## src/rtl/alu_pkg.sv

```systemverilog
// Shared definitions for the sequential ALU stage: opcodes, FSM states and
// the data-width derivation from the output word width.
package alu_pkg;

  localparam logic [2:0] OP_ADD = 3'b000;
  localparam logic [2:0] OP_SUB = 3'b001;
  localparam logic [2:0] OP_AND = 3'b010;
  localparam logic [2:0] OP_OR  = 3'b011;
  localparam logic [2:0] OP_XOR = 3'b100;
  localparam logic [2:0] OP_NOT = 3'b101;
  localparam logic [2:0] OP_MUL = 3'b110;
  localparam logic [2:0] OP_SHL = 3'b111;

  typedef enum logic [1:0] {
    S_IDLE = 2'd0,
    S_EXEC = 2'd1,
    S_MUL  = 2'd2
  } state_t;

  localparam int WIDTH_DEFAULT = 5;

  // The top bit of the output word is the overflow flag, the rest is data.
  function automatic int dw_of(input int width);
    return width - 1;
  endfunction

endpackage

```

## src/rtl/alu_mul_seq.sv

```systemverilog
// Shift-add unsigned multiplier: one partial product per cycle over DW cycles.
// product presents the accumulator value after the current iteration, so the
// sequencing FSM can capture the final product on the same edge done is high.
module alu_mul_seq #(
  parameter int DW = 4
) (
  input  logic              clk,
  input  logic              rst,
  input  logic              load,
  input  logic [DW-1:0]     a,
  input  logic [DW-1:0]     b,
  output logic              done,
  output logic [2*DW-1:0]   product
);

  localparam int PW = 2 * DW;
  localparam int CW = (DW > 1) ? $clog2(DW) : 1;

  logic [PW-1:0] acc;
  logic [PW-1:0] mcand;
  logic [DW-1:0] mplier;
  logic [CW-1:0] cnt;
  logic          active;
  logic [PW-1:0] acc_next;

  // Accumulator value once this cycle's partial product has been added.
  always_comb begin
    acc_next = acc;
    if (mplier[0]) acc_next = acc + mcand;
  end

  assign done    = active && (cnt == CW'(DW - 1));
  assign product = acc_next;

  // Load operands on request, then step one multiplier bit per cycle.
  always_ff @(posedge clk) begin
    if (rst) begin
      acc    <= '0;
      mcand  <= '0;
      mplier <= '0;
      cnt    <= '0;
      active <= 1'b0;
    end else if (load) begin
      acc    <= '0;
      mcand  <= {{DW{1'b0}}, a};
      mplier <= b;
      cnt    <= '0;
      active <= 1'b1;
    end else if (active) begin
      acc    <= acc_next;
      mcand  <= mcand << 1;
      mplier <= mplier >> 1;
      cnt    <= cnt + CW'(1);
      if (done) active <= 1'b0;
    end
  end

endmodule

```

## src/rtl/alu_seq_core.sv

```systemverilog
// Sequential ALU stage: captures Op/A/B on Start, computes in one cycle (or DW
// cycles for multiply) and presents {overflow, value} with a one-cycle Valid.
module alu_seq_core
  import alu_pkg::*;
#(
  parameter int WIDTH = WIDTH_DEFAULT
) (
  input  logic                   Clk,
  input  logic                   Rst,
  input  logic                   Start,
  input  logic [2:0]             Op,
  input  logic [dw_of(WIDTH)-1:0] A,
  input  logic [dw_of(WIDTH)-1:0] B,
  output logic                   Busy,
  output logic                   Valid,
  output logic [WIDTH-1:0]       Result
);

  localparam int DW = dw_of(WIDTH);

  state_t        state;
  logic [2:0]    op_q;
  logic [DW-1:0] a_q;
  logic [DW-1:0] b_q;

  logic [DW-1:0]   exec_value;
  logic            exec_ovf;
  logic [DW:0]     sum;
  logic [2*DW-1:0] shl;

  logic            mul_load;
  logic            mul_done;
  logic [2*DW-1:0] mul_product;

  assign mul_load = (state == S_IDLE) && Start && (Op == OP_MUL);

  alu_mul_seq #(.DW(DW)) u_mul (
    .clk     (Clk),
    .rst     (Rst),
    .load    (mul_load),
    .a       (A),
    .b       (B),
    .done    (mul_done),
    .product (mul_product)
  );

  // Single-cycle operations computed from the latched operands.
  always_comb begin
    exec_value = '0;
    exec_ovf   = 1'b0;
    sum        = '0;
    shl        = '0;
    case (op_q)
      OP_ADD: begin
        sum        = {1'b0, a_q} + {1'b0, b_q};
        exec_value = sum[DW-1:0];
        exec_ovf   = sum[DW];
      end
      OP_SUB: begin
        exec_value = a_q - b_q;
        exec_ovf   = (a_q < b_q);
      end
      OP_AND: exec_value = a_q & b_q;
      OP_OR:  exec_value = a_q | b_q;
      OP_XOR: exec_value = a_q ^ b_q;
      OP_NOT: exec_value = ~a_q;
      OP_SHL: begin
        shl        = {{DW{1'b0}}, a_q} << b_q[1:0];
        exec_value = shl[DW-1:0];
        exec_ovf   = |shl[2*DW-1:DW];
      end
      default: begin
        exec_value = '0;
        exec_ovf   = 1'b0;
      end
    endcase
  end

  // Control FSM with registered Busy/Valid/Result; reset aborts any operation.
  always_ff @(posedge Clk) begin
    if (Rst) begin
      state  <= S_IDLE;
      op_q   <= '0;
      a_q    <= '0;
      b_q    <= '0;
      Busy   <= 1'b0;
      Valid  <= 1'b0;
      Result <= '0;
    end else begin
      Valid <= 1'b0;
      case (state)
        S_IDLE: begin
          if (Start) begin
            op_q  <= Op;
            a_q   <= A;
            b_q   <= B;
            Busy  <= 1'b1;
            state <= (Op == OP_MUL) ? S_MUL : S_EXEC;
          end
        end
        S_EXEC: begin
          Result <= {exec_ovf, exec_value};
          Valid  <= 1'b1;
          Busy   <= 1'b0;
          state  <= S_IDLE;
        end
        S_MUL: begin
          if (mul_done) begin
            Result <= {|mul_product[2*DW-1:DW], mul_product[DW-1:0]};
            Valid  <= 1'b1;
            Busy   <= 1'b0;
            state  <= S_IDLE;
          end
        end
        default: begin
          Busy  <= 1'b0;
          state <= S_IDLE;
        end
      endcase
    end
  end

endmodule

```

## config.mk

```make
export PLATFORM = ihp-sg13g2
export DESIGN_NAME = alu_seq_core
export DESIGN_NICKNAME = d
export VERILOG_FILES = /design/src/rtl/alu_pkg.sv /design/src/rtl/alu_mul_seq.sv /design/src/rtl/alu_seq_core.sv
export SDC_FILE = /design/constraint.sdc
export NUM_CORES = 1
export LEC_CHECK = 0
export BUFFER_PORTS_ARGS = -buffer_cell sg13g2_buf_2
export CORE_MARGIN = 17
export CORE_UTILIZATION = 24
export CTS_CLUSTER_SIZE = 5
export DETAILED_ROUTE_END_ITERATION = 12
export PLACE_DENSITY = 0.37
export SYNTH_ARGS = -nofsm -noshare
export SYNTH_HDL_FRONTEND = slang
export SYNTH_HIERARCHICAL = 1
export SYNTH_SLANG_ARGS = --single-unit
export TNS_END_PERCENT = 50
```

## constraint.sdc

```tcl
create_clock -name Clk -period 2.3 [get_ports Clk]
set_input_delay 0.23 -clock Clk [delete_from_list [all_inputs] [get_ports Clk]]
set_output_delay 0.23 -clock Clk [all_outputs]
set_load 0.01 [all_outputs]
```

==> results of run 1 <==
## per-stage QoR
step	total power, mW	utilization	worst slack (ns)	instance area (sq um)
floorplan	1.18	-	0.743	5870
global placement	1.22	0.265	0.552	5920
detailed placement	1.22	0.265	0.499	5920
CTS	1.74	0.275	0.469	6160
global route	1.79	0.275	0.316	6160
finish	1.72	0.275	0.493	6160
## per-layer routing
metal | wire, microns | track usage | vias up | share of wire
Metal2 | 5680 | 0.106 | 1201 | 0.51
Metal3 | 5480 | 0.0802 | 25 | 0.49
Metal1 | - | - | 1489 | -
Metal4 | 81 | 0 | 0 | 0.0072
Metal5 | 0 | 0 | - | 0
## layout by cell type (no fill, tap or decap), drive strengths merged
cell     n
and4     1
a22oi    3
and2     9
nor2    45
and3     3
or2      3
nand2   61
xor2    13
nor3    16
nand3b   4
o21ai   23
a21oi   47
dfrbpq  43
a221oi   8
mux2     6
nand3   14
nand2b  25
or3      2
or4      1
a21o     3
tiehi   43
nor4     3
nor2b    7
xnor2   14
nand4    4
buf     57
inv     21
## flip-flops by register name (all words and copies together), names as in the netlist
name and cells:
u_mul/mplier 4, Result 5, b_q 4, u_mul/active 1
Busy 1, Valid 1, u_mul/cnt 2, state 2
a_q 4, u_mul/mcand 8, u_mul/acc 8, op_q 3
## power by group
group          total [mW]  switching, mW  internal [mW]
sequential           1.06         0.0157           1.04
combinational       0.154         0.0932         0.0605
clock               0.510          0.215          0.294
total                1.72          0.324           1.40
## critical path, cell delays in order (launching register included)
cell and delay (ns):
dfrbpq_1 0.19, buf_1 0.15, nand2_1 0.09, a221oi_1 0.20, nor4_2 0.11, a221oi_1 0.18
and2_1 0.14, mux2_1 0.17, xnor2_1 0.10, nor4_1 0.13, a21o_1 0.15, a221oi_1 0.07
## final timing paths
check	startpoint	endpoint	slack, ns	cells past startpoint
setup reg to reg	u_mul/mcand[2]$_SDFFE_PP0P_	Result[4]$_SDFFE_PP0P_	0.49	11
setup / recovery	u_mul/mcand[2]$_SDFFE_PP0P_	Result[4]$_SDFFE_PP0P_	0.49	11
hold / removal	Op[2]	op_q[2]$_SDFFE_PP0P_	0.24	3
hold reg to reg	op_q[0]$_SDFFE_PP0P_	op_q[0]$_SDFFE_PP0P_	0.31	2
## final cells by class
cell class / instances / area (sq um) / share of cell area
clock inverters: 5 / 27.2 / 0.00442
repair buffers: 48 / 385 / 0.0625
clock buffers: 9 / 212 / 0.0345
multi-input cells: 315 / 3030 / 0.492
inverters: 16 / 87.1 / 0.0141
flip-flops and latches: 43 / 2110 / 0.342
tie cells: 43 / 312 / 0.0507
## logic make-up after synthesis
kind of cell | share of synthesized area
mux | 0.0199
other cells | 0.00261
simple gates | 0.305
buf+inv | 0.0756
xor+xnor | 0.0704
compound gates | 0.149
flops | 0.378
==> run metrics, run 1 <==
TritonCTS buffer count=9; Yosys reg bits=between 40 and 50; ratio of cells with drive above 1 in the final layout=0.0814; Final ANT Viol Nets=0; Relative slew margins=0.900; grt total ovfl=0; Die Height=about 190 microns; Synth top area share=0.378; element type at the critical path start=register; top cells by count, synth=nand2_1 (58), a21oi_1 (46), nor2_1 (44), dfrbpq_1 (43), nand2b_1 (24); Crit path required time=2.34 ns; Tmin final=approximately 1.8 ns; Mapped Area=around 5600 sq um; highest clock rate=0.554 GHz; power density cells=~280 nW/um^2; Syn Inst Count=around 400; placed insts=roughly 470; final net count=490; routed vias=2715; I/O pins=21; Fin Setup TNS=0 ns; max-fanout violation count=0; Hold Buf Count CTS=0; post-DR wirelength/cell=23.5 microns; Min-Delay Path Class=input port to register; yosys warns=4; crit path max fanout=7; Final Setup Violations=0; largest cells by area after synthesis=dfrbpq_1 (38%), nand2_1 (7.6%), a21oi_1 (7.5%), nor2_1 (5.7%), nand2b_1 (3.9%); CP arrival=1.85 ns; gr usage total=0.0460; DR iter-0 viols=110; Worst setup EP type=register; maximum vdd drop=0.00232 V; final hold slack=0.235 ns; most common cell in the netlist=nand2_1; Clock Tree Root=buf_8; RSZ-0062 raised after global routing=no; Cell Rows=39; P&R area growth vs syn=10.6%; post-synth cell types=37; Non-Filler Instances=~480; post-CTS sizing=0; gpl congestion=0.514; clock sink count=43; Post-CTS Setup Repair Bufs=0; mean area per synthesized cell=13.9 sq um; htree depth=3; fin crit share=0.785; critical path type=register to register; Max Cap Viol=0; clock latency at the later pin of the worst-skew pair=0.18 ns; number of fill cells=1614; status=finished, final reports clean; port bufs=20; first-pass GRT wire length=around 18 mm; initial antenna violation count=0; post-detail-place hpwl=8.77 mm; largest net degree at the start of global routing=9; drt first pass iters=6; Most used DFF post-synth=dfrbpq_1; Final Hold Viols=0; Yosys top cell by area=dfrbpq_1; vias in the first global route=2806; CTS tree=done; die area=34700 sq um; Worst Skew=0.00305 ns; CORE AREA=about 22000 sq um; Slew @ Worst Pin=about 0.25 ns; clk buf depth=2; DRC=0; Well Taps=0; Die Span X=186 microns; Seq/Total Area, Yosys=0.378; initial core utilization=0.249; vias per std cell=5.67; total inserted antenna cells=0; Final Max Tran Viols=0; WL final=approximately 11 mm; Pleak=around 1000 nW; clk slew on worst S/H paths=0.03 ns
No activity file was read; power rests on OpenSTA's default activity.
==> inputs of run 2 (changes only) <==
==> constraint.sdc (replaced) <==
create_clock -name Clk -period 1.8 [get_ports Clk]
set_input_delay 0.18 -clock Clk [delete_from_list [all_inputs] [get_ports Clk]]
set_output_delay 0.18 -clock Clk [all_outputs]
set_load 0.01 [all_outputs]
==> run 2 against run 1 <==
  * Largest cell class unchanged
  * Final cell count is 1.7% higher
  * Clock skew hardly changed
  * Critical path type unchanged
  * Critical endpoint unchanged
  * Design area is 1.6% higher
  * Routed wire length is 0.12% higher
  * Clock power is 28% higher
  * Sequential share of layout area is 0.42 points lower
  * Non-clock buffer count is 8 higher
  * Global-route usage hardly changed
==> run metrics, run 2 (same netlist as run 1, synthesis figures left out) <==
CP most frequent cell=a221oi_1; Worst setup EP type=register; Max Cap Viol=0; post-detail-place hpwl=8.95 mm; Worst Skew=0.00311 ns; final hold slack=0.178 ns; Non-Filler Instances=487; Final Max Tran Viols=0; CTS tree=done; worst setup margin=0.125 ns; Clock Tree Root=buf_8; drt first pass iters=4; multi-input combinational cell area=roughly 3100 sq um; highest clock rate=0.597 GHz; largest net degree at the start of global routing=9; I/O pins=21; ratio of cells with drive above 1 in the final layout=0.107; Die Height=186 microns; post-DR wirelength/cell=23.1 microns; worst reg2reg setup slack=0.12 ns; routed vias=2768; port bufs=20; Final Hold Viols=0; Metal2 wire length=~5.5 mm; Hold Buf Count CTS=0; gpl congestion=0.515; final net count=498; vias in the first global route=2853; max-fanout violation count=0; CORE AREA=22400 sq um; TritonCTS buffer count=9; WL final=11.3 mm; vias per std cell=5.68; P&R area growth vs syn=12.3%; Relative slew margins=0.902; clock latency at the later pin of the worst-skew pair=0.18 ns; routed wl Metal3=between 5 and 6 mm; Final ANT Viol Nets=0; initial antenna violation count=0; Cell Rows=39; Well Taps=0; CP max stage delay=0.24 ns; gr usage total=0.0458; grt total ovfl=0; htree depth=3; Fin Setup TNS=0 ns; Top delay family on crit path=compound AO/OA/AOI/OAI gates; fin crit share=0.931; Area after DPL=5970 sq um; crit path buf inv count=0; Final Setup Violations=0; Tmin final=1.68 ns; CP Cell Sequence=nand2_2 > a221oi_1 > nor4_2 > a221oi_1 > and2_1 > mux2_1 > xnor2_1 > nor4_2 > a21o_1 > a221oi_1; die area=34700 sq um; status=finished, final reports clean; number of fill cells=1592; Final Instance Area=6260 sq um; slowest cell on the critical path=a221oi_1; most frequent cells in the layout=nand2_1 (58), a21oi_1 (46), tiehi (43), nor2_1 (43), dfrbpq_1 (39); Highest Signal Layer=Metal4; DRC=0; crit path max fanout=4; total inserted antenna cells=0; first-pass GRT wire length=17.7 mm; worst slack at placement=0.0895 ns; Crit path required time=1.84 ns; DR iter-0 viols=117; initial core utilization=0.249; Pleak=slightly above 1000 nW; CP arrival=1.71 ns; RSZ-0062 raised after global routing=no; clock sink count=43; maximum vdd drop=0.00612 V; Metal4 WL=135 microns; Slew @ Worst Pin=0.247 ns; Die Span X=186 microns; Sequential Area=around 2100 sq um; biggest regs=u_mul/acc: 8 flops, u_mul/mcand: 8 flops, Result: 5 flops; clk buf depth=2; Min-Delay Path Class=input port to register; clk slew on worst S/H paths=0.03 ns; critical path type=register to register; most common library cell in the layout ignoring fill and taps=nand2_1; placed insts=about 470; element type at the critical path start=register; power density cells=between 300 and 400 nW/um^2
[run 2: where the power goes]
| group | switching, mW | internal, mW |
|---|---|---|
| sequential | 0.0211 | 1.33 |
| combinational | 0.117 | 0.0785 |
| clock | 0.275 | 0.376 |
| total | 0.413 | 1.78 |
[run 2: final timing paths]
kind | startpoint | cells past startpoint | to
worst max register to register | u_mul/acc[1]$_SDFFE_PP0P_ | 10 | Result[4]$_SDFFE_PP0P_
worst max-delay path | u_mul/acc[1]$_SDFFE_PP0P_ | 10 | Result[4]$_SDFFE_PP0P_
worst min register to register | a_q[1]$_SDFFE_PP0P_ | 2 | a_q[1]$_SDFFE_PP0P_
worst min-delay path | Rst | 2 | Result[0]$_SDFFE_PP0P_
[run 2: layout make-up]
class	count	area share
clock buffer	9	0.0339
clock inverter	5	0.00435
inverter	16	0.0139
multi-input combinational	315	0.488
sequential	43	0.338
tie	43	0.0499
timing repair buffer	56	0.0725
[run 2: stage by stage]
step           utilization  power [mW]
2_1_floorplan            -        1.51
3_3_place_gp         0.267        1.56
3_5_place_dp         0.267        1.56
4_1_cts              0.278        2.23
5_1_grt              0.280        2.30
6_report             0.280        2.20
[run 2: routing by layer]
layer,vias up,track usage
Metal5,-,0
Metal4,0,0
Metal2,1242,0.103
Metal3,24,0.0824
Metal1,1502,-
[run 2: timing repair]
action                                 in CTS  in global routing
setup buffers                               0                  3
endpoints found under the hold margin       0                  0
gates resized for setup                     0                 10
setup endpoints to repair                   0                  1
==> inputs of run 3 (changes only) <==
--- a/config.mk
+++ b/config.mk
@@ -10,7 +10,7 @@
 export CORE_UTILIZATION = 24
 export CTS_CLUSTER_SIZE = 5
 export DETAILED_ROUTE_END_ITERATION = 12
-export PLACE_DENSITY = 0.37
+export MAX_ROUTING_LAYER = Metal4
 export SYNTH_ARGS = -nofsm -noshare
 export SYNTH_HDL_FRONTEND = slang
 export SYNTH_HIERARCHICAL = 1
==> run 3 against run 2 <==
  * Register-to-register slack lost 0.08 ns
  * Worst setup slack lost 0.084 ns
  * Worst hold slack gained 0.0059 ns
  * Via count grew 1.4%
  * Critical path depth grew 1
  * Final cell count is the same
  * Design area grew 0.20%
  * Maximum frequency shrank 4.8%
  * Sequential share of layout area shrank 0.097 points
  * Non-clock buffer count is the same
  * Global-route usage grew 1.0 points
  * Sequential cell count is the same
==> run metrics, run 3 (same netlist as run 1, synthesis figures left out) <==
Worst setup EP type=register; reg2reg path depth=11; WL final=10.2 mm; Final ANT Viol Nets=0; htree depth=3; Final Max Tran Viols=0; placed insts=470; element type at the critical path start=register; drt first pass iters=4; WHS Path Cells=2; post-DR wirelength/cell=20.9 microns; slowest cell on the critical path=nor4_2; die area=between 30000 and 40000 sq um; clock power share=0.292; Worst Skew=0.00336 ns; critical path type=register to register; Top delay family on crit path=simple AND/OR/NAND/NOR gates; Die Span X=186 microns; Final Setup Violations=0; Pleak=1020 nW; port bufs=20; number of fill cells=roughly 1600; most frequent cells in the layout=nand2_1 (58), a21oi_1 (46), tiehi (43), nor2_1 (43), dfrbpq_1 (40); net switching power=396 uW; post-detail-place hpwl=8.12 mm; I/O pins=21; Crit path required time=roughly 1.8 ns; critical path depth in cells=11; vias per std cell=roughly 5.8; ratio of cells with drive above 1 in the final layout=0.105; CP max stage delay=0.24 ns; maximum vdd drop=0.00276 V; Non-Filler Instances=~490; most common library cell in the layout ignoring fill and taps=nand2_1; Cell Rows=39; crit path buf inv count=1; Tmin final=1.76 ns; final hold slack=0.184 ns; total inserted antenna cells=0; Seq pwr share=0.619; clock latency at the later pin of the worst-skew pair=between 0.15 and 0.2 ns; clk buf depth=2; biggest regs=u_mul/acc: 8 flops, u_mul/mcand: 8 flops, Result: 5 flops; total power=2.18 mW; gpl congestion=0.631; clock sink count=43; CP Cell Sequence=nor2_1 > a221oi_1 > buf_2 > nor4_2 > a221oi_1 > and2_1 > mux2_1 > xnor2_1 > nor4_2 > a21o_1 > a221oi_1; Final Hold Viols=0; Sw Share=0.181; vias in the first global route=2837; P&R area growth vs syn=12.5%; CP arrival=1.78 ns; highest clock rate=0.569 GHz; CORE AREA=about 22000 sq um; TritonCTS buffer count=9; Relative slew margins=0.902; max-fanout violation count=0; first-pass GRT wire length=16.4 mm; combinational share of power=0.089; grt total ovfl=0; Well Taps=0; Clock Tree Root=buf_8; initial core utilization=0.249; routed vias=roughly 2800; Slew @ Worst Pin=around 0.25 ns; Max Cap Viol=0; clk slew on worst S/H paths=~0.030 ns; gr usage total=0.0559; initial antenna violation count=0; DRC=0; crit path max fanout=4; fin crit share=0.977; final net count=498; CP most frequent cell=a221oi_1; largest net degree at the start of global routing=9; status=finished, final reports clean; Die Height=186 microns; CTS tree=done; DR iter-0 viols=about 140; power density cells=around 350 nW/um^2; Int Pwr=1.79 mW; Min-Delay Path Class=input port to register
[run 3: what timing repair did]
action                     CTS  global route
setup buffers                0             3
hold buffers                 0             0
setup endpoints to repair    0             1
resized for setup            0             9
[run 3: through the flow]
step / worst slack, ns / utilization / setup TNS [ns] / instance area (sq um)
after floorplan: 0.243 / - / 0 / 5870
after global placement: 0.123 / 0.266 / 0 / 5960
after detailed placement: 0.0191 / 0.266 / 0 / 5960
after CTS: 0.00607 / 0.277 / 0 / 6200
after global routing: -0.0528 / 0.280 / -0.0528 / 6270
final: 0.0411 / 0.280 / 0 / 6270
[run 3: layout make-up]
cell class	instances	area (sq um)	share of cell area
Clock buffer	9	212	0.0339
Clock inverter	5	27.2	0.00434
Inverter	16	87.1	0.0139
Multi-Input combinational cell	315	3050	0.487
Sequential cell	43	2110	0.337
Tie cell	43	312	0.0498
Timing Repair Buffer	56	468	0.0747
[run 3: final timing paths]
kind,from,endpoint,slack (ns)
hold reg to reg,b_q[2]$_SDFFE_PP0P_,b_q[2]$_SDFFE_PP0P_,0.31
setup / recovery,u_mul/acc[1]$_SDFFE_PP0P_,Result[4]$_SDFFE_PP0P_,0.04
hold / removal,Rst,Result[0]$_SDFFE_PP0P_,0.18
setup reg to reg,u_mul/acc[1]$_SDFFE_PP0P_,Result[4]$_SDFFE_PP0P_,0.04
[run 3: power groups by stage]
stage	Combinational [mW]	Sequential, mW	Clock [mW]
floorplan	0.155	1.36	0
global placement	0.189	1.36	0
detailed placement	0.193	1.36	0
CTS	0.193	1.35	0.646
global route	0.218	1.35	0.688
finish	0.195	1.35	0.636
[run 3: per-layer routing]
layer / vias up / global-route usage / routed length [microns]
Metal2: 1240 / 0.0960 / 5090
Metal3: 60 / 0.0678 / 4790
Metal5: - / - / 0
Metal4: 0 / 0.000515 / 292
Metal1: 1507 / - / -
